## src/rtl/pwm_seq_ctrl_if.sv

```systemverilog
// -----------------------------------------------------------------------------
// pwm_seq_ctrl_if
// Bundles the configuration handshake, the start/stop controls and the PWM
// status outputs of pwm_seq_ctrl.
//
// Compile-time option:
//   PWM_BURST_EN : adds BURST_W and the burst_n signal (burst mode).
//
// Signals:
//   cfg_valid / cfg_ready      : configuration handshake
//   cfg_hi [HI_W]              : high-phase count (phase lasts cfg_hi+1 cycles)
//   cfg_lo [LO_W]              : low-phase count  (phase lasts cfg_lo+1 cycles)
//   start / stop               : single-cycle control requests
//   burst_n [BURST_W]          : periods per burst, 0 = continuous (burst only)
//   out                        : PWM waveform
//   busy                       : generator not idle
//   period_end                 : pulse on the last low cycle of each period
//   done                       : pulse when a burst completes
// Modports: master drives requests, slave is the controller.
// -----------------------------------------------------------------------------
interface pwm_seq_ctrl_if #(
    parameter int HI_W    = 7,
    parameter int LO_W    = 9
`ifdef PWM_BURST_EN
    ,
    parameter int BURST_W = 8
`endif
);
    logic            cfg_valid;
    logic            cfg_ready;
    logic [HI_W-1:0] cfg_hi;
    logic [LO_W-1:0] cfg_lo;
    logic            start;
    logic            stop;
`ifdef PWM_BURST_EN
    logic [BURST_W-1:0] burst_n;
`endif
    logic            out;
    logic            busy;
    logic            period_end;
    logic            done;

`ifdef PWM_BURST_EN
    modport master (
        output cfg_valid, cfg_hi, cfg_lo, start, stop, burst_n,
        input  cfg_ready, out, busy, period_end, done
    );
    modport slave (
        input  cfg_valid, cfg_hi, cfg_lo, start, stop, burst_n,
        output cfg_ready, out, busy, period_end, done
    );
`else
    modport master (
        output cfg_valid, cfg_hi, cfg_lo, start, stop,
        input  cfg_ready, out, busy, period_end, done
    );
    modport slave (
        input  cfg_valid, cfg_hi, cfg_lo, start, stop,
        output cfg_ready, out, busy, period_end, done
    );
`endif
endinterface

```

## src/rtl/pwm_seq_ctrl.sv

```systemverilog
// -----------------------------------------------------------------------------
// pwm_seq_ctrl
// PWM sequencer: a HIGH/LOW phase generator whose phase lengths come from
// shadow registers. New settings go into a pending slot first and are promoted
// only while idle or on a LOW->HIGH boundary, so a period never mixes old and
// new values.
//
// Compile-time option:
//   PWM_BURST_EN : stop automatically after burst_n periods (0 = continuous)
//                  and pulse done alongside the final period_end. Without it
//                  generation runs until stop and done is tied low.
//
// Ports:
//   clk  : clock, rising edge
//   rst  : synchronous reset, active low
//   bus  : pwm_seq_ctrl_if.slave (cfg handshake, start/stop, status outputs)
// -----------------------------------------------------------------------------
module pwm_seq_ctrl #(
    parameter int HI_W    = 7,
    parameter int LO_W    = 9
`ifdef PWM_BURST_EN
    ,
    parameter int BURST_W = 8
`endif
) (
    input  logic          clk,
    input  logic          rst,
    pwm_seq_ctrl_if.slave bus
);
    // One phase counter serves both phases, so it must span the wider count.
    localparam int CW = (HI_W > LO_W) ? HI_W : LO_W;

    typedef enum logic [1:0] {
        S_IDLE = 2'd0,
        S_HIGH = 2'd1,
        S_LOW  = 2'd2
    } state_t;

    state_t          r_state;
    logic [CW-1:0]   r_cnt;
    logic [HI_W-1:0] r_hi_act;
    logic [LO_W-1:0] r_lo_act;
    logic [HI_W-1:0] r_hi_pend;
    logic [LO_W-1:0] r_lo_pend;
    logic            r_pend;
    logic            r_out;
    logic            r_pe;

    logic            w_acc;
    logic            w_start;
    logic            w_hi_last;
    logic            w_lo_last;
    logic            w_lo_next_last;
    logic            w_lo_zero;
    logic            w_pe_set;
    logic            w_burst_end;
    logic [CW-1:0]   w_cnt_inc;

    assign w_acc          = bus.cfg_valid && !r_pend;
    // stop beats start; start is only honoured from IDLE.
    assign w_start        = bus.start && !bus.stop && (r_state == S_IDLE);
    assign w_cnt_inc      = r_cnt + 1'b1;
    assign w_hi_last      = (r_state == S_HIGH) && (r_cnt == CW'(r_hi_act));
    assign w_lo_last      = (r_state == S_LOW)  && (r_cnt == CW'(r_lo_act));
    assign w_lo_next_last = (w_cnt_inc == CW'(r_lo_act));
    assign w_lo_zero      = (r_lo_act == '0);

    // period_end is registered, so it is set one edge early: the cycle being
    // entered is the last LOW cycle. lo_act cannot change while in HIGH/LOW
    // (promotion happens only at LOW->HIGH), so the lookahead is stable.
    assign w_pe_set = !bus.stop &&
                      ((w_hi_last && w_lo_zero) ||
                       ((r_state == S_LOW) && !w_lo_last && w_lo_next_last));

    always_ff @(posedge clk) begin
        if (!rst) begin
            r_state   <= S_IDLE;
            r_cnt     <= '0;
            r_hi_act  <= HI_W'(100);
            r_lo_act  <= LO_W'(400);
            r_hi_pend <= '0;
            r_lo_pend <= '0;
            r_pend    <= 1'b0;
            r_out     <= 1'b0;
            r_pe      <= 1'b0;
        end else begin
            r_pe <= w_pe_set;

            if (w_acc) begin
                r_hi_pend <= bus.cfg_hi;
                r_lo_pend <= bus.cfg_lo;
                r_pend    <= 1'b1;
            end

            case (r_state)
                S_IDLE: begin
                    r_out <= 1'b0;
                    r_cnt <= '0;
                    if (r_pend) begin
                        r_hi_act <= r_hi_pend;
                        r_lo_act <= r_lo_pend;
                        r_pend   <= 1'b0;
                    end
                    if (w_start) begin
                        r_state <= S_HIGH;
                        r_out   <= 1'b1;
                        // A config offered alongside start bypasses the
                        // pending slot so it governs the very first HIGH cycle.
                        if (w_acc) begin
                            r_hi_act <= bus.cfg_hi;
                            r_lo_act <= bus.cfg_lo;
                            r_pend   <= 1'b0;
                        end
                    end
                end

                S_HIGH: begin
                    if (bus.stop) begin
                        r_state <= S_IDLE;
                        r_out   <= 1'b0;
                        r_cnt   <= '0;
                    end else if (w_hi_last) begin
                        r_state <= S_LOW;
                        r_out   <= 1'b0;
                        r_cnt   <= '0;
                    end else begin
                        r_cnt   <= w_cnt_inc;
                    end
                end

                S_LOW: begin
                    if (bus.stop) begin
                        r_state <= S_IDLE;
                        r_out   <= 1'b0;
                        r_cnt   <= '0;
                    end else if (w_lo_last) begin
                        r_cnt <= '0;
                        if (w_burst_end) begin
                            r_state <= S_IDLE;
                            r_out   <= 1'b0;
                        end else begin
                            r_state <= S_HIGH;
                            r_out   <= 1'b1;
                            // Period boundary: the only safe point to swap
                            // in new phase lengths while running.
                            if (r_pend) begin
                                r_hi_act <= r_hi_pend;
                                r_lo_act <= r_lo_pend;
                                r_pend   <= 1'b0;
                            end
                        end
                    end else begin
                        r_cnt <= w_cnt_inc;
                    end
                end

                default: begin
                    r_state <= S_IDLE;
                    r_out   <= 1'b0;
                    r_cnt   <= '0;
                end
            endcase
        end
    end

`ifdef PWM_BURST_EN
    logic [BURST_W-1:0] r_burst;
    logic [BURST_W-1:0] r_pcnt;
    logic [BURST_W-1:0] w_pcnt_inc;
    logic               r_done;

    assign w_pcnt_inc  = r_pcnt + 1'b1;
    // r_pcnt holds the number of completed periods, so the period now ending
    // is number r_pcnt+1. burst_n==0 never matches: continuous mode.
    assign w_burst_end = (r_burst != '0) && (w_pcnt_inc == r_burst);

    always_ff @(posedge clk) begin
        if (!rst) begin
            r_burst <= '0;
            r_pcnt  <= '0;
            r_done  <= 1'b0;
        end else begin
            // Same lookahead as period_end so both pulses coincide.
            r_done <= w_pe_set && w_burst_end;
            if (w_start) begin
                r_burst <= bus.burst_n;
                r_pcnt  <= '0;
            end else if (w_lo_last && !bus.stop) begin
                r_pcnt  <= w_burst_end ? '0 : w_pcnt_inc;
            end
        end
    end

    assign bus.done = r_done;
`else
    assign w_burst_end = 1'b0;
    assign bus.done    = 1'b0;
`endif

    assign bus.cfg_ready  = !r_pend;
    assign bus.out        = r_out;
    assign bus.busy       = (r_state != S_IDLE);
    assign bus.period_end = r_pe;

endmodule

```

## src/flat_wrapper.sv

```systemverilog
// flat-port wrapper written by rule: the top's interface ports become plain ports
module pwm_seq_ctrl_flat 
#(
    parameter int HI_W    = 7,
    parameter int LO_W    = 9

)
  (clk, rst, bus_cfg_valid, bus_cfg_hi, bus_cfg_lo, bus_start, bus_stop, bus_cfg_ready, bus_out, bus_busy, bus_period_end, bus_done);
  pwm_seq_ctrl_if #(.HI_W(HI_W), .LO_W(LO_W)) bus_i ();
  input  logic clk;
  input  logic rst;
  input wire logic [$bits(bus_i.cfg_valid)-1:0] bus_cfg_valid;
  input wire logic [$bits(bus_i.cfg_hi)-1:0] bus_cfg_hi;
  input wire logic [$bits(bus_i.cfg_lo)-1:0] bus_cfg_lo;
  input wire logic [$bits(bus_i.start)-1:0] bus_start;
  input wire logic [$bits(bus_i.stop)-1:0] bus_stop;
  output wire logic [$bits(bus_i.cfg_ready)-1:0] bus_cfg_ready;
  output wire logic [$bits(bus_i.out)-1:0] bus_out;
  output wire logic [$bits(bus_i.busy)-1:0] bus_busy;
  output wire logic [$bits(bus_i.period_end)-1:0] bus_period_end;
  output wire logic [$bits(bus_i.done)-1:0] bus_done;
  assign bus_i.cfg_valid = bus_cfg_valid;
  assign bus_i.cfg_hi = bus_cfg_hi;
  assign bus_i.cfg_lo = bus_cfg_lo;
  assign bus_i.start = bus_start;
  assign bus_i.stop = bus_stop;
  assign bus_cfg_ready = bus_i.cfg_ready;
  assign bus_out = bus_i.out;
  assign bus_busy = bus_i.busy;
  assign bus_period_end = bus_i.period_end;
  assign bus_done = bus_i.done;
  pwm_seq_ctrl #(.HI_W(HI_W), .LO_W(LO_W)) u_core (.clk(clk), .rst(rst), .bus(bus_i));
endmodule
```

## config.mk

```make
export PLATFORM = asap7
export DESIGN_NAME = pwm_seq_ctrl_flat
export DESIGN_NICKNAME = d
export VERILOG_FILES = /design/src/rtl/pwm_seq_ctrl_if.sv /design/src/rtl/pwm_seq_ctrl.sv /design/src/flat_wrapper.sv
export SDC_FILE = /design/constraint.sdc
export NUM_CORES = 1
export LEC_CHECK = 0
export BUFFER_PORTS_ARGS = -buffer_cell BUFx2_ASAP7_75t_R
export CAP_MARGIN = 20
export CELL_PAD_IN_SITES_DETAIL_PLACEMENT = 1
export CELL_PAD_IN_SITES_GLOBAL_PLACEMENT = 1
export CORE_MARGIN = 1
export CORE_UTILIZATION = 52
export CORNER = BC
export DETAILED_ROUTE_END_ITERATION = 12
export PLACE_DENSITY_LB_ADDON = 0.1
export RECOVER_POWER = 50
export SLEW_MARGIN = 20
export SYNTH_ARGS = -nofsm -noshare
export SYNTH_HDL_FRONTEND = slang
export SYNTH_SLANG_ARGS = --single-unit
export TNS_END_PERCENT = 5
```

## constraint.sdc

```tcl
# times in ps, capacitances in fF
create_clock -name clk -period 580 [get_ports clk]
set_clock_uncertainty 20 [all_clocks]
set_input_delay 29 -clock clk [delete_from_list [all_inputs] [get_ports clk]]
set_output_delay 29 -clock clk [all_outputs]
set_load 1 [all_outputs]
```

[Yosys cells after proc, flatten, opt, wreduce, memory -nomap -nowiden]
Index checks and enable logic that the tools add are counted.
Word-level totals
  input port bits: 21
  register bits after elaboration: 46
Cells by class
  mux-type cells: 36
  reduce and logical (&&, ||, !) cells: 20
  add/subtract/negate cells: 1
  equal/unequal tests: 10
Operators by type and width (number)
  9-bit two-way mux: 9
  9-bit case mux with 2 select lines: 2
  7-bit two-way mux: 5
  9-bit equality test: 2
  7-bit case mux with 2 select lines: 1
  1-bit two-way mux: 11
  2-bit two-way mux: 5
  9-bit by 1-bit adder with 9-bit output, second input constant: 1
  9-bit by 7-bit equality test with 1-bit output: 1
  1-bit logical AND: 9
  9-bit zero test: 1
  3-bit by 2-bit != test with 1-bit output, second input constant: 2
  2-bit case mux with 3 select lines: 1
  3-bit AND reduction: 2
  2-bit by 1-bit != test with 1-bit output, second input constant: 2
  2-bit nonzero test: 2
  1-bit zero test: 3
  1-bit case mux with 3 select lines: 1
  2-bit by 1-bit equality test with 1-bit output, second input constant: 1
  2-bit equality test, second input constant: 1
  2-bit zero test: 1
  2-bit != test, second input constant: 1
  1-bit case mux with 2 select lines: 1
  2-bit AND reduction: 1
  1-bit logical OR: 1

[Depth between registers and ports, before layout]
Gate-level depths: netlist of run 1.
  depth after elaboration: 7
  mapped depth: 7

[Worst setup path before layout of run 1]
OpenSTA, ideal clock, no wires.
  kind: reg2reg
  from: reg u_core.r_cnt[0]
  to: reg u_core.r_pe (netlist: u_core.bus.period_end)
  period minus slack after synthesis: 229.6 ps
  arrival time: 194.3 ps
  stages on the path, launching flop included: 7
  path buffers: 1
  slack: 350.4 ps
  cells stage by stage: DFFHQNx1 BUFx6f OR5x2 OR3x2 NAND3x1 AND5x1 AO32x2
On the way
  word-level cells in the longest chain between the ends: 7
  elaborated cells between the ends (all ways): 12
  classes of those cells: add/sub: 1; eq/ne: 3; reduce/logical: 8
RTL lines
  start: declaration: RTL line pwm_seq_ctrl.sv:40  | logic [CW-1:0] r_cnt;
  start signal: assignment: RTL line pwm_seq_ctrl.sv:127  | r_cnt <= w_cnt_inc;
  start signal: assignment: RTL line pwm_seq_ctrl.sv:153  | r_cnt <= w_cnt_inc;
  branches (longest 5 deep; another with 9-bit by 1-bit adder with 9-bit output)
  1-bit logical OR (*): RTL line pwm_seq_ctrl.sv:72  | ((w_hi_last && w_lo_zero) ||
  1-bit logical AND (*): RTL line pwm_seq_ctrl.sv:71  | assign w_pe_set = !bus.stop &&
  end signal: assignment: RTL line pwm_seq_ctrl.sv:87  | r_pe <= w_pe_set;
  end: declaration: RTL line pwm_seq_ctrl.sv:47  | logic r_pe;
Every way passes the cells marked *.
A chain may end at the register's enable or synchronous reset.

[Worst setup path in the final report of run 1]
Same ends and word-level chain as after synthesis.

==> results.json, run 1 <==
{
  "vias_per_cell": 6.818,
  "grt_pass1_vias": 2583,
  "critical_path_class": "reg2reg",
  "crit_buf_inv": 0,
  "critPathCaptureType": "flop",
  "cts_sinks": 46,
  "cts_buffers": 5,
  "p_sw_w": 0.00007256,
  "layout.nets": 337,
  "fp.coreArea_sq_um": 75.12,
  "max_freq_mhz": 3814,
  "ys_ff_latch": 46,
  "setup_tns_ps": 0,
  "wl_m2_um": 317,
  "clkPwrFrac_pct": 34.1,
  "critPathMaxFanout": 12,
  "ios": 26,
  "cts_resized": 0,
  "cts_tree": "built",
  "gp_congestion": 0.5718,
  "start_kind": "flop",
  "post-place-ws_ps": 320.5,
  "finalCritPeriodShare_pct": 45.21,
  "critPathSlowestCell": "DFFHQNx1",
  "wl_m3_um": 372,
  "drv_slew": 0,
  "final_cell_mix": "DFFHQNx1 (46), INVx1 (38), BUFx2 (36)",
  "async_flop_share_pct": 0,
  "avgRoutedWirePerCell_um": 1.974,
  "vias": 2591,
  "drt-total-wl_um": 750,
  "drc": 0,
  "clk_latency_ps": 43,
  "p_leak_nw": 27.58,
  "max_stage_delay_ps": 70,
  "fin_ws_ps": 317.8,
  "dr.pass1.iters": 4,
  "switching_share_pct": 24.97,
  "grt_usage_pct": 8.455,
  "root_buffer": "BUFx2",
  "ys.flop_type": "DFFHQNx1",
  "layout_min_cycle_time_ps": 262.2,
  "cts_hold_buffers": 7,
  "hold_violations": 0,
  "grt_pass1_wl_mm": 1.243,
  "cp_data_arrival_time_ps": 275,
  "die-area_sq_um": 115.6,
  "tightest_slew_ps": 96.00,
  "dp_hpwl_um": 565.1,
  "ant_nets": 0,
  "syn_inst": 301,
  "irDropWorstVdd_mv": 1.478,
  "place.port_buffers": 24,
  "p_comb_share_pct": 19.0,
  "fp.dieH_um": 10.75,
  "h-tree-depth": 2,
  "rsz0062_at_grt": "false",
  "syn-num-nets": 322,
  "cts_buffer_depth": 2,
  "crit_chain": "OR3x1, OR2x4, XNOR2x2, AND4x1, AO32x2",
  "synth.distinct_cells": 38,
  "area_delta_synth_final_pct": 7.909,
  "grt_max_degree": 36,
  "hp-class": "in2reg",
  "layout_commonest_cell": "DFFHQNx1",
  "synth_area_sq_um": 39.82,
  "maxCapViolCount": 0,
  "wl_m4_um": 34,
  "clk_pin_slew_ps": 33,
  "die_x_um": 10.75,
  "p_per_area_nw_per_um2": 6763,
  "cpLargestDelayFamily": "simple AND/OR/NAND/NOR gates",
  "grt-ovfl-total": 0,
  "diodes": 0,
  "status": "complete, no violations",
  "power_frac_seq_pct": 46.9,
  "drtIter0Drc": 80,
  "maxSlewHeadroom_pct": 70.00,
  "initial_core_util_pct": 53.01,
  "seq_area_frac_synth_pct": 33.69,
  "synth_warnings": 1,
  "rows": 32,
  "drive_above_1_share_pct": 43.35,
  "syn_area_per_cell_sq_um": 0.1323,
  "worstPathRequired_ps": 592,
  "p_int_w": 0.0002180,
  "postCtsSetupRepairBufs": 0,
  "finalSetupViolCount": 0
}
## layer usage
layer | vias to the layer above | global-route usage (%) | part of all wire [%]
M4 | 23 | 2.116 | 4.5
M6 | 0 | 0 | 0
M1 | 1079 | - | -
M2 | 1413 | 19.44 | 42
M3 | 76 | 17.22 | 50
M7 | - | 0 | 0
M5 | 0 | 2.311 | 3.3
## worst paths after layout
path | from | endpoint | slack (ps) | cells past startpoint
setup / recovery | u_core.r_cnt[0]$_SDFF_PN0_ | u_core.bus.period_end$_SDFF_PN0_ | 318 | 5
hold / removal | bus_stop | u_core.r_pend$_SDFF_PN0_ | 1 | 3
setup reg to reg | u_core.r_cnt[0]$_SDFF_PN0_ | u_core.bus.period_end$_SDFF_PN0_ | 318 | 5
hold reg to reg | u_core.r_hi_act[2]$_SDFFE_PN1P_ | u_core.r_hi_act[2]$_SDFFE_PN1P_ | 30 | 2
## synthesized netlist by cell type (3+ instances only)
| library cell | instances | area [sq um] |
|---|---|---|
| BUFx6f | 6 | 0.8748 |
| NAND2x1 | 9 | 0.7873 |
| AND2x2 | 9 | 0.7873 |
| AND4x1 | 5 | 0.5103 |
| DFFHQNx1 | 46 | 13.41 |
| AND5x1 | 3 | 0.3499 |
| AND3x1 | 14 | 1.225 |
| OA211x2 | 30 | 3.499 |
| OA21x2 | 8 | 0.8165 |
| AO21x1 | 3 | 0.2624 |
| AOI22x1 | 6 | 0.8748 |
| XNOR2x2 | 13 | 2.085 |
| INVx1 | 38 | 1.662 |
| AO22x1 | 10 | 1.312 |
| OAI21x1 | 12 | 1.400 |
| XOR2x2 | 15 | 2.406 |
| BUFx2 | 12 | 0.8748 |
| OR5x1 | 3 | 0.3499 |
| OR4x1 | 4 | 0.4082 |
| AOI211x1 | 3 | 0.5249 |
| OR3x1 | 15 | 1.312 |
| OR2x2 | 16 | 1.400 |
| BUFx3 | 4 | 0.3499 |
## area by class of cell
| class | instances | area [sq um] |
|---|---|---|
| tie cells | 1 | 0.04374 |
| fillers | 539 | 32.15 |
| inverters | 38 | 1.662 |
| flip-flops and latches | 46 | 13.41 |
| multi-input cells | 193 | 22.48 |
| repair buffers | 31 | 2.260 |
| clock buffers | 7 | 1.239 |
| well taps | 64 | 1.866 |
## through the flow
step	hold slack [ps]	total power (W)	instance area, sq um	util (%)	std cells
floorplan	20.66	0.0001874	39.82	-	301
global placement	29.09	0.0001942	41.22	54.87	366
detailed placement	30.13	0.0001948	41.22	54.87	366
CTS	0.4760	0.0002917	42.97	57.20	380
global route	0.7107	0.0002970	42.97	57.20	380
finish	1.231	0.0002906	42.97	57.20	380
## state kept, by name (all words and copies together) (netlist names), 2 cells and up
signal,cells
u_core.r_hi_pend,7
u_core.r_lo_pend,9
u_core.r_cnt,9
u_core.r_hi_act,7
u_core.r_state,2
u_core.r_lo_act,9
## power by group through the flow
stage                     combinational, W  clock (W)  sequential [W]
after global routing             0.0000579   0.000102        0.000137
final                            0.0000553  0.0000991        0.000136
after CTS                        0.0000553   0.000100        0.000136
after global placement           0.0000537          0        0.000140
after floorplan                  0.0000487          0        0.000139
after detailed placement         0.0000541          0        0.000141
## kinds of logic after synthesis
| group | Yosys count | share of synthesized area (%) |
|---|---|---|
| simple gates | 84 | 19.81 |
| compound gates | 80 | 24.94 |
| buf+inv | 61 | 9.740 |
| flops | 46 | 33.69 |
| xor+xnor | 29 | 11.72 |
| other cells | 1 | 0.1098 |
## worst reg2reg max path: stages, from the launching register on
cell and delay (ps):
DFFHQNx1 70, OR3x1 60, OR2x4 39, XNOR2x2 21, AND4x1 22, AO32x2 21
Power figures use the tool's default switching activity.
==> run 2, diff against run 1 <==
--- a/config.mk
+++ b/config.mk
@@ -10,7 +10,7 @@
 export CELL_PAD_IN_SITES_DETAIL_PLACEMENT = 1
 export CELL_PAD_IN_SITES_GLOBAL_PLACEMENT = 1
 export CORE_MARGIN = 1
-export CORE_UTILIZATION = 52
+export CORE_UTILIZATION = 43
 export CORNER = BC
 export DETAILED_ROUTE_END_ITERATION = 12
 export PLACE_DENSITY_LB_ADDON = 0.1
==> constraint.sdc (replaced) <==
# times in ps, capacitances in fF
create_clock -name clk -period 230 [get_ports clk]
set_clock_uncertainty 20 [all_clocks]
set_input_delay 11.5 -clock clk [delete_from_list [all_inputs] [get_ports clk]]
set_output_delay 11.5 -clock clk [all_outputs]
set_load 1 [all_outputs]
==> run 2 against run 1 <==
Against the previous run: largest cell class unchanged; sequential power rose by 150%; non-clock buffer count rose by 78; design area rose by 16%; core utilization fell by 2.3 points.
==> results.json, run 2 (synthesis results as in run 1) <==
{
  "irDropWorstVdd_mv": 3.790,
  "fin_area_sq_um": 49.63,
  "cts_tree": "built",
  "worstPathRequired_ps": 243,
  "maxSlewHeadroom_pct": 77.58,
  "gp_congestion": 0.6217,
  "dr.pass1.iters": 3,
  "p_leak_nw": 35.01,
  "total_power_w": 0.0006930,
  "max_freq_mhz": 4428,
  "grt_max_degree": 35,
  "r2r_cells": 6,
  "ant_nets": 0,
  "worst_hold_slack_ps": 2.561,
  "p_per_area_nw_per_um2": 13960,
  "place.port_buffers": 24,
  "critical_path_class": "reg2reg",
  "finish.utilization_pct": 54.95,
  "critPathCaptureType": "flop",
  "critPathSlowestCell": "DFFHQNx2",
  "area_delta_synth_final_pct": 24.64,
  "crit_buf_inv": 1,
  "finalSetupViolCount": 0,
  "max_stage_delay_ps": 54,
  "drc": 0,
  "ios": 26,
  "fp.dieH_um": 11.62,
  "reg_top3": "u_core.r_cnt: 9 flops, u_core.r_lo_act: 9 flops, u_core.r_lo_pend: 9 flops",
  "seq_area_sq_um": 13.50,
  "cp.depth": 6,
  "maxCapViolCount": 0,
  "root_buffer": "BUFx2",
  "clk_latency_ps": 44,
  "crit_chain": "XOR2x2, OR5x1, OA31x2, BUFx6f, OA21x2, OAI21x1",
  "cp_data_arrival_time_ps": 239,
  "grt-ovfl-total": 0,
  "hold_depth": 6,
  "start_kind": "flop",
  "finalCritPeriodShare_pct": 98.18,
  "avgRoutedWirePerCell_um": 1.966,
  "cts_buffer_depth": 2,
  "layout.nets": 416,
  "multi_input_area_sq_um": 22.70,
  "die_x_um": 11.62,
  "cts_sinks": 46,
  "rsz0062_at_grt": "true",
  "fp.coreArea_sq_um": 90.32,
  "instances_no_fill": 466,
  "dp_hpwl_um": 649.3,
  "drive_above_1_share_pct": 56.31,
  "grt_pass1_vias": 3011,
  "hp-class": "in2reg",
  "diodes": 0,
  "layout_min_cycle_time_ps": 225.8,
  "initial_core_util_pct": 44.08,
  "die-area_sq_um": 135.1,
  "final_cell_mix": "BUFx2 (73), DFFHQNx1 (40), INVx1 (38)",
  "status": "complete, no violations",
  "hold_violations": 0,
  "clk_pin_slew_ps": 36,
  "place_inst": 409,
  "vias_per_cell": 6.637,
  "cts_buffers": 5,
  "drt-total-wl_um": 916,
  "h-tree-depth": 2,
  "place_area_sq_um": 44.92,
  "rows": 35,
  "layout_commonest_cell": "BUFx2",
  "drv_slew": 0,
  "tightest_slew_ps": 71.73,
  "cpLargestDelayFamily": "compound AO/OA/AOI/OAI gates",
  "critPathMaxFanout": 7,
  "nFillCells": 668,
  "vias": 3093,
  "grt_usage_pct": 8.431,
  "grt_pass1_wl_mm": 1.468,
  "drtIter0Drc": 82
}
run 2: cell types whose count changed in the layout (fill, tap and decap cells not counted), moves of 2 or more:
cell      delta
DFFHQNx2     +6
BUFx6f       +6
DFFHQNx1     -6
BUFx3       +35
BUFx24       -2
BUFx2       +37
run 2: what timing repair did:
action / 4_1_cts / 5_1_grt
setup buffers: 1 / 4
cloned: 1 / 0
hold endpoints to repair: 31 / 0
hold buffers: 43 / 0
resized for setup: 4 / 2
endpoints found under the setup margin: 5 / 23
pin swaps: 2 / 6
run 2: cell type report:
class	count	area share, %
clock inverters	2	0.3819
well taps	70	4.113
tie cells	1	0.08813
inverters	38	3.349
repair buffers	109	17.92
clock buffers	6	1.204
multi-input cells	194	45.74
flip-flops and latches	46	27.20
run 2: final timing paths:
kind,slack (ps),from,to
setup / recovery,4,u_core.r_cnt[4]$_SDFF_PN0_,u_core.r_hi_act[5]$_SDFFE_PN1P_
hold / removal,3,bus_cfg_hi[6],u_core.r_hi_act[6]$_SDFFE_PN1P_
setup reg to reg,4,u_core.r_cnt[4]$_SDFF_PN0_,u_core.r_hi_act[5]$_SDFFE_PN1P_
hold reg to reg,30,u_core.r_hi_act[5]$_SDFFE_PN1P_,u_core.r_hi_act[5]$_SDFFE_PN1P_
run 2: worst register-to-register path, delay by kind of cell (launching register included):
| kind | cells | stage delay (ps) |
|---|---|---|
| DFF | 1 | 54 |
| xor gates and xnor gates | 1 | 23 |
| buffers and inverters | 1 | 21 |
| and+or+nand+nor | 1 | 44 |
| AOI/OAI and AO/OA | 3 | 56 |
run 2: power breakdown:
part | switching [W] | internal [W]
sequential | 0.0000118 | 0.000326
combinational | 0.0000762 | 0.000101
clock | 0.000111 | 0.0000667
run 2: metrics by stage:
| step | setup WS [ps] | TNS (ps) |
|---|---|---|
| 2_1_floorplan | 0.4168 | 0 |
| 3_3_place_gp | 0.2575 | 0 |
| 5_1_grt | -1.587 | -1.956 |
| 6_report | 4.177 | 0 |
| 3_5_place_dp | -0.8683 | -0.8683 |
| 4_1_cts | 0.4482 | 0 |
run 2: layer usage:
metal	global-route usage (%)	routed length, um	vias up
M7	0	0	-
M6	0	0	0
M5	2.388	29	0
M4	2.187	54	25
M3	17.38	454	125
M2	18.93	377	1703
M1	-	-	1240
==> run 3, diff against run 2 <==
--- a/config.mk
+++ b/config.mk
@@ -5,14 +5,14 @@
 export SDC_FILE = /design/constraint.sdc
 export NUM_CORES = 1
 export LEC_CHECK = 0
-export BUFFER_PORTS_ARGS = -buffer_cell BUFx2_ASAP7_75t_R
 export CAP_MARGIN = 20
 export CELL_PAD_IN_SITES_DETAIL_PLACEMENT = 1
 export CELL_PAD_IN_SITES_GLOBAL_PLACEMENT = 1
 export CORE_MARGIN = 1
-export CORE_UTILIZATION = 43
+export CORE_UTILIZATION = 46
 export CORNER = BC
 export DETAILED_ROUTE_END_ITERATION = 12
+export DONT_BUFFER_PORTS = 1
 export PLACE_DENSITY_LB_ADDON = 0.1
 export RECOVER_POWER = 50
 export SLEW_MARGIN = 20
==> run 3 against run 2 <==
Against the previous run: highest routed layer unchanged; combinational power rose by 5%; the flow now finishes with violations (hold timing); critical endpoint is now u_core.r_lo_act[3]$_SDFFE_PN0P_; clock-buffer cell count rose by 1; largest power group unchanged; register-to-register slack barely moved; sequential share of layout area rose by 0.088 points; maximum frequency rose by 0.17%.
==> results.json, run 3 (synthesis results as in run 1) <==
{
  "finish.utilization_pct": 58.17,
  "highest_layer": "M5",
  "drive_above_1_share_pct": 55.67,
  "cts_sinks": 46,
  "setup_tns_ps": 0,
  "layout_min_cycle_time_ps": 225.5,
  "die_x_um": 11.30,
  "wl_m2_um": 380,
  "clk_pin_slew_ps": 33,
  "layout_commonest_cell": "BUFx2",
  "area_delta_synth_final_pct": 23.84,
  "hp-class": "in2reg",
  "critical_path_class": "reg2reg",
  "cts_hold_buffers": 76,
  "place.port_buffers": 0,
  "worst_hold_slack_ps": -53.52,
  "p_per_area_nw_per_um2": 14710,
  "hold_violations": 17,
  "maxCapViolCount": 0,
  "violations": "hold timing",
  "cts_buffers": 5,
  "grt_usage_pct": 9.443,
  "root_buffer": "BUFx2",
  "maxSlewHeadroom_pct": 83.01,
  "ant_nets": 0,
  "ios": 26,
  "grt-ovfl-total": 0,
  "status": "finished with violations",
  "drtIter0Drc": 99,
  "avgRoutedWirePerCell_um": 1.994,
  "p_leak_nw": 34.05,
  "finalSetupViolCount": 0,
  "tightest_slew_ps": 54.36,
  "critPathMaxFanout": 10,
  "rows": 34,
  "die-area_sq_um": 127.8,
  "clk_latency_ps": 42,
  "rsz0062_at_grt": "true",
  "dr.pass1.iters": 3,
  "max_freq_mhz": 4436,
  "gp_congestion": 0.5977,
  "drc": 0,
  "fp.coreArea_sq_um": 84.77,
  "cp_data_arrival_time_ps": 238,
  "fp.dieH_um": 11.30,
  "vias": 3045,
  "layout.nets": 417,
  "wl_m3_um": 479,
  "diodes": 0,
  "irDropWorstVdd_mv": 4.030,
  "grt_pass1_vias": 3067,
  "cts_buffer_depth": 2,
  "vias_per_cell": 6.548,
  "reg_top3": "u_core.r_cnt: 9 flops, u_core.r_lo_act: 9 flops, u_core.r_lo_pend: 9 flops",
  "worstPathRequired_ps": 243,
  "dp_hpwl_um": 607.1,
  "initial_core_util_pct": 46.97,
  "critPathCaptureType": "flop",
  "h-tree-depth": 2,
  "place_area_sq_um": 42.73,
  "drv_slew": 0,
  "cts_tree": "built",
  "fin_area_sq_um": 49.31,
  "wl_m4_um": 44,
  "finalCritPeriodShare_pct": 98.02,
  "grt_max_degree": 36,
  "drt-total-wl_um": 927,
  "start_kind": "flop",
  "grt_pass1_wl_mm": 1.514,
  "final_cell_mix": "BUFx2 (85), DFFHQNx1 (43), INVx1 (38)"
}
-- run 3: path summary, 6_finish.rpt --
path	from	slack (ps)	end	cells after the start
setup / recovery	u_core.r_lo_act[7]$_SDFFE_PN1P_	5	u_core.r_lo_act[3]$_SDFFE_PN0P_	6
hold / removal	rst	-54	u_core.r_lo_act[7]$_SDFFE_PN1P_	1
setup reg to reg	u_core.r_lo_act[7]$_SDFFE_PN1P_	5	u_core.r_lo_act[3]$_SDFFE_PN0P_	6
hold reg to reg	u_core.r_hi_act[2]$_SDFFE_PN1P_	30	u_core.r_hi_act[2]$_SDFFE_PN1P_	2
-- run 3: cell type report --
| class | instances | area, sq um |
|---|---|---|
| fill | 620 | 35.46 |
| multi-input combinational | 193 | 22.48 |
| sequential | 46 | 13.46 |
| timing repair buffer | 111 | 8.733 |
| tap | 68 | 1.983 |
| inverter | 38 | 1.662 |
| clock buffer | 7 | 0.8748 |
| clock inverter | 1 | 0.07290 |
| tie | 1 | 0.04374 |
-- run 3: layer usage --
layer	GRT usage, %	vias to the layer above
M5	1.877	0
M4	2.163	18
M7	0	-
M2	21.06	1694
M3	20.44	93
M1	-	1240
M6	0	0
-- run 3: per-stage QoR --
stage | power (W) | hold WS (ps) | instances | setup WS (ps)
after floorplan | 0.0004726 | 3.165 | 301 | 0.4168
after global placement | 0.0004909 | -8.709 | 380 | -1.483
after detailed placement | 0.0004917 | -10.35 | 380 | -2.554
after CTS | 0.0007245 | -58.70 | 464 | 0.1419
after global routing | 0.0007445 | -54.90 | 465 | -0.7193
final | 0.0007254 | -53.52 | 465 | 4.549
-- run 3: repair_timing --
item	4_1_cts	5_1_grt
setup buffers	0	1
gates resized for setup	0	3
setup endpoints to repair	0	13
endpoints found under the hold margin	46	17
-- run 3: where the power goes --
group	switching [W]	internal (W)	leakage [nW]	total, W
clock network	0.000106	0.0000958	0.766	0.000202
logic	0.0000732	0.000112	25.8	0.000185
registers	0.0000131	0.000326	7.43	0.000339
total	0.000192	0.000533	34.0	0.000725
-- run 3: critical path: stages, from the launching register on --
cell	delay [ps]
DFFHQNx1	49
BUFx3	19
XNOR2x2	22
AND5x1	31
AO32x1	23
AND2x2	27
OA211x2	23
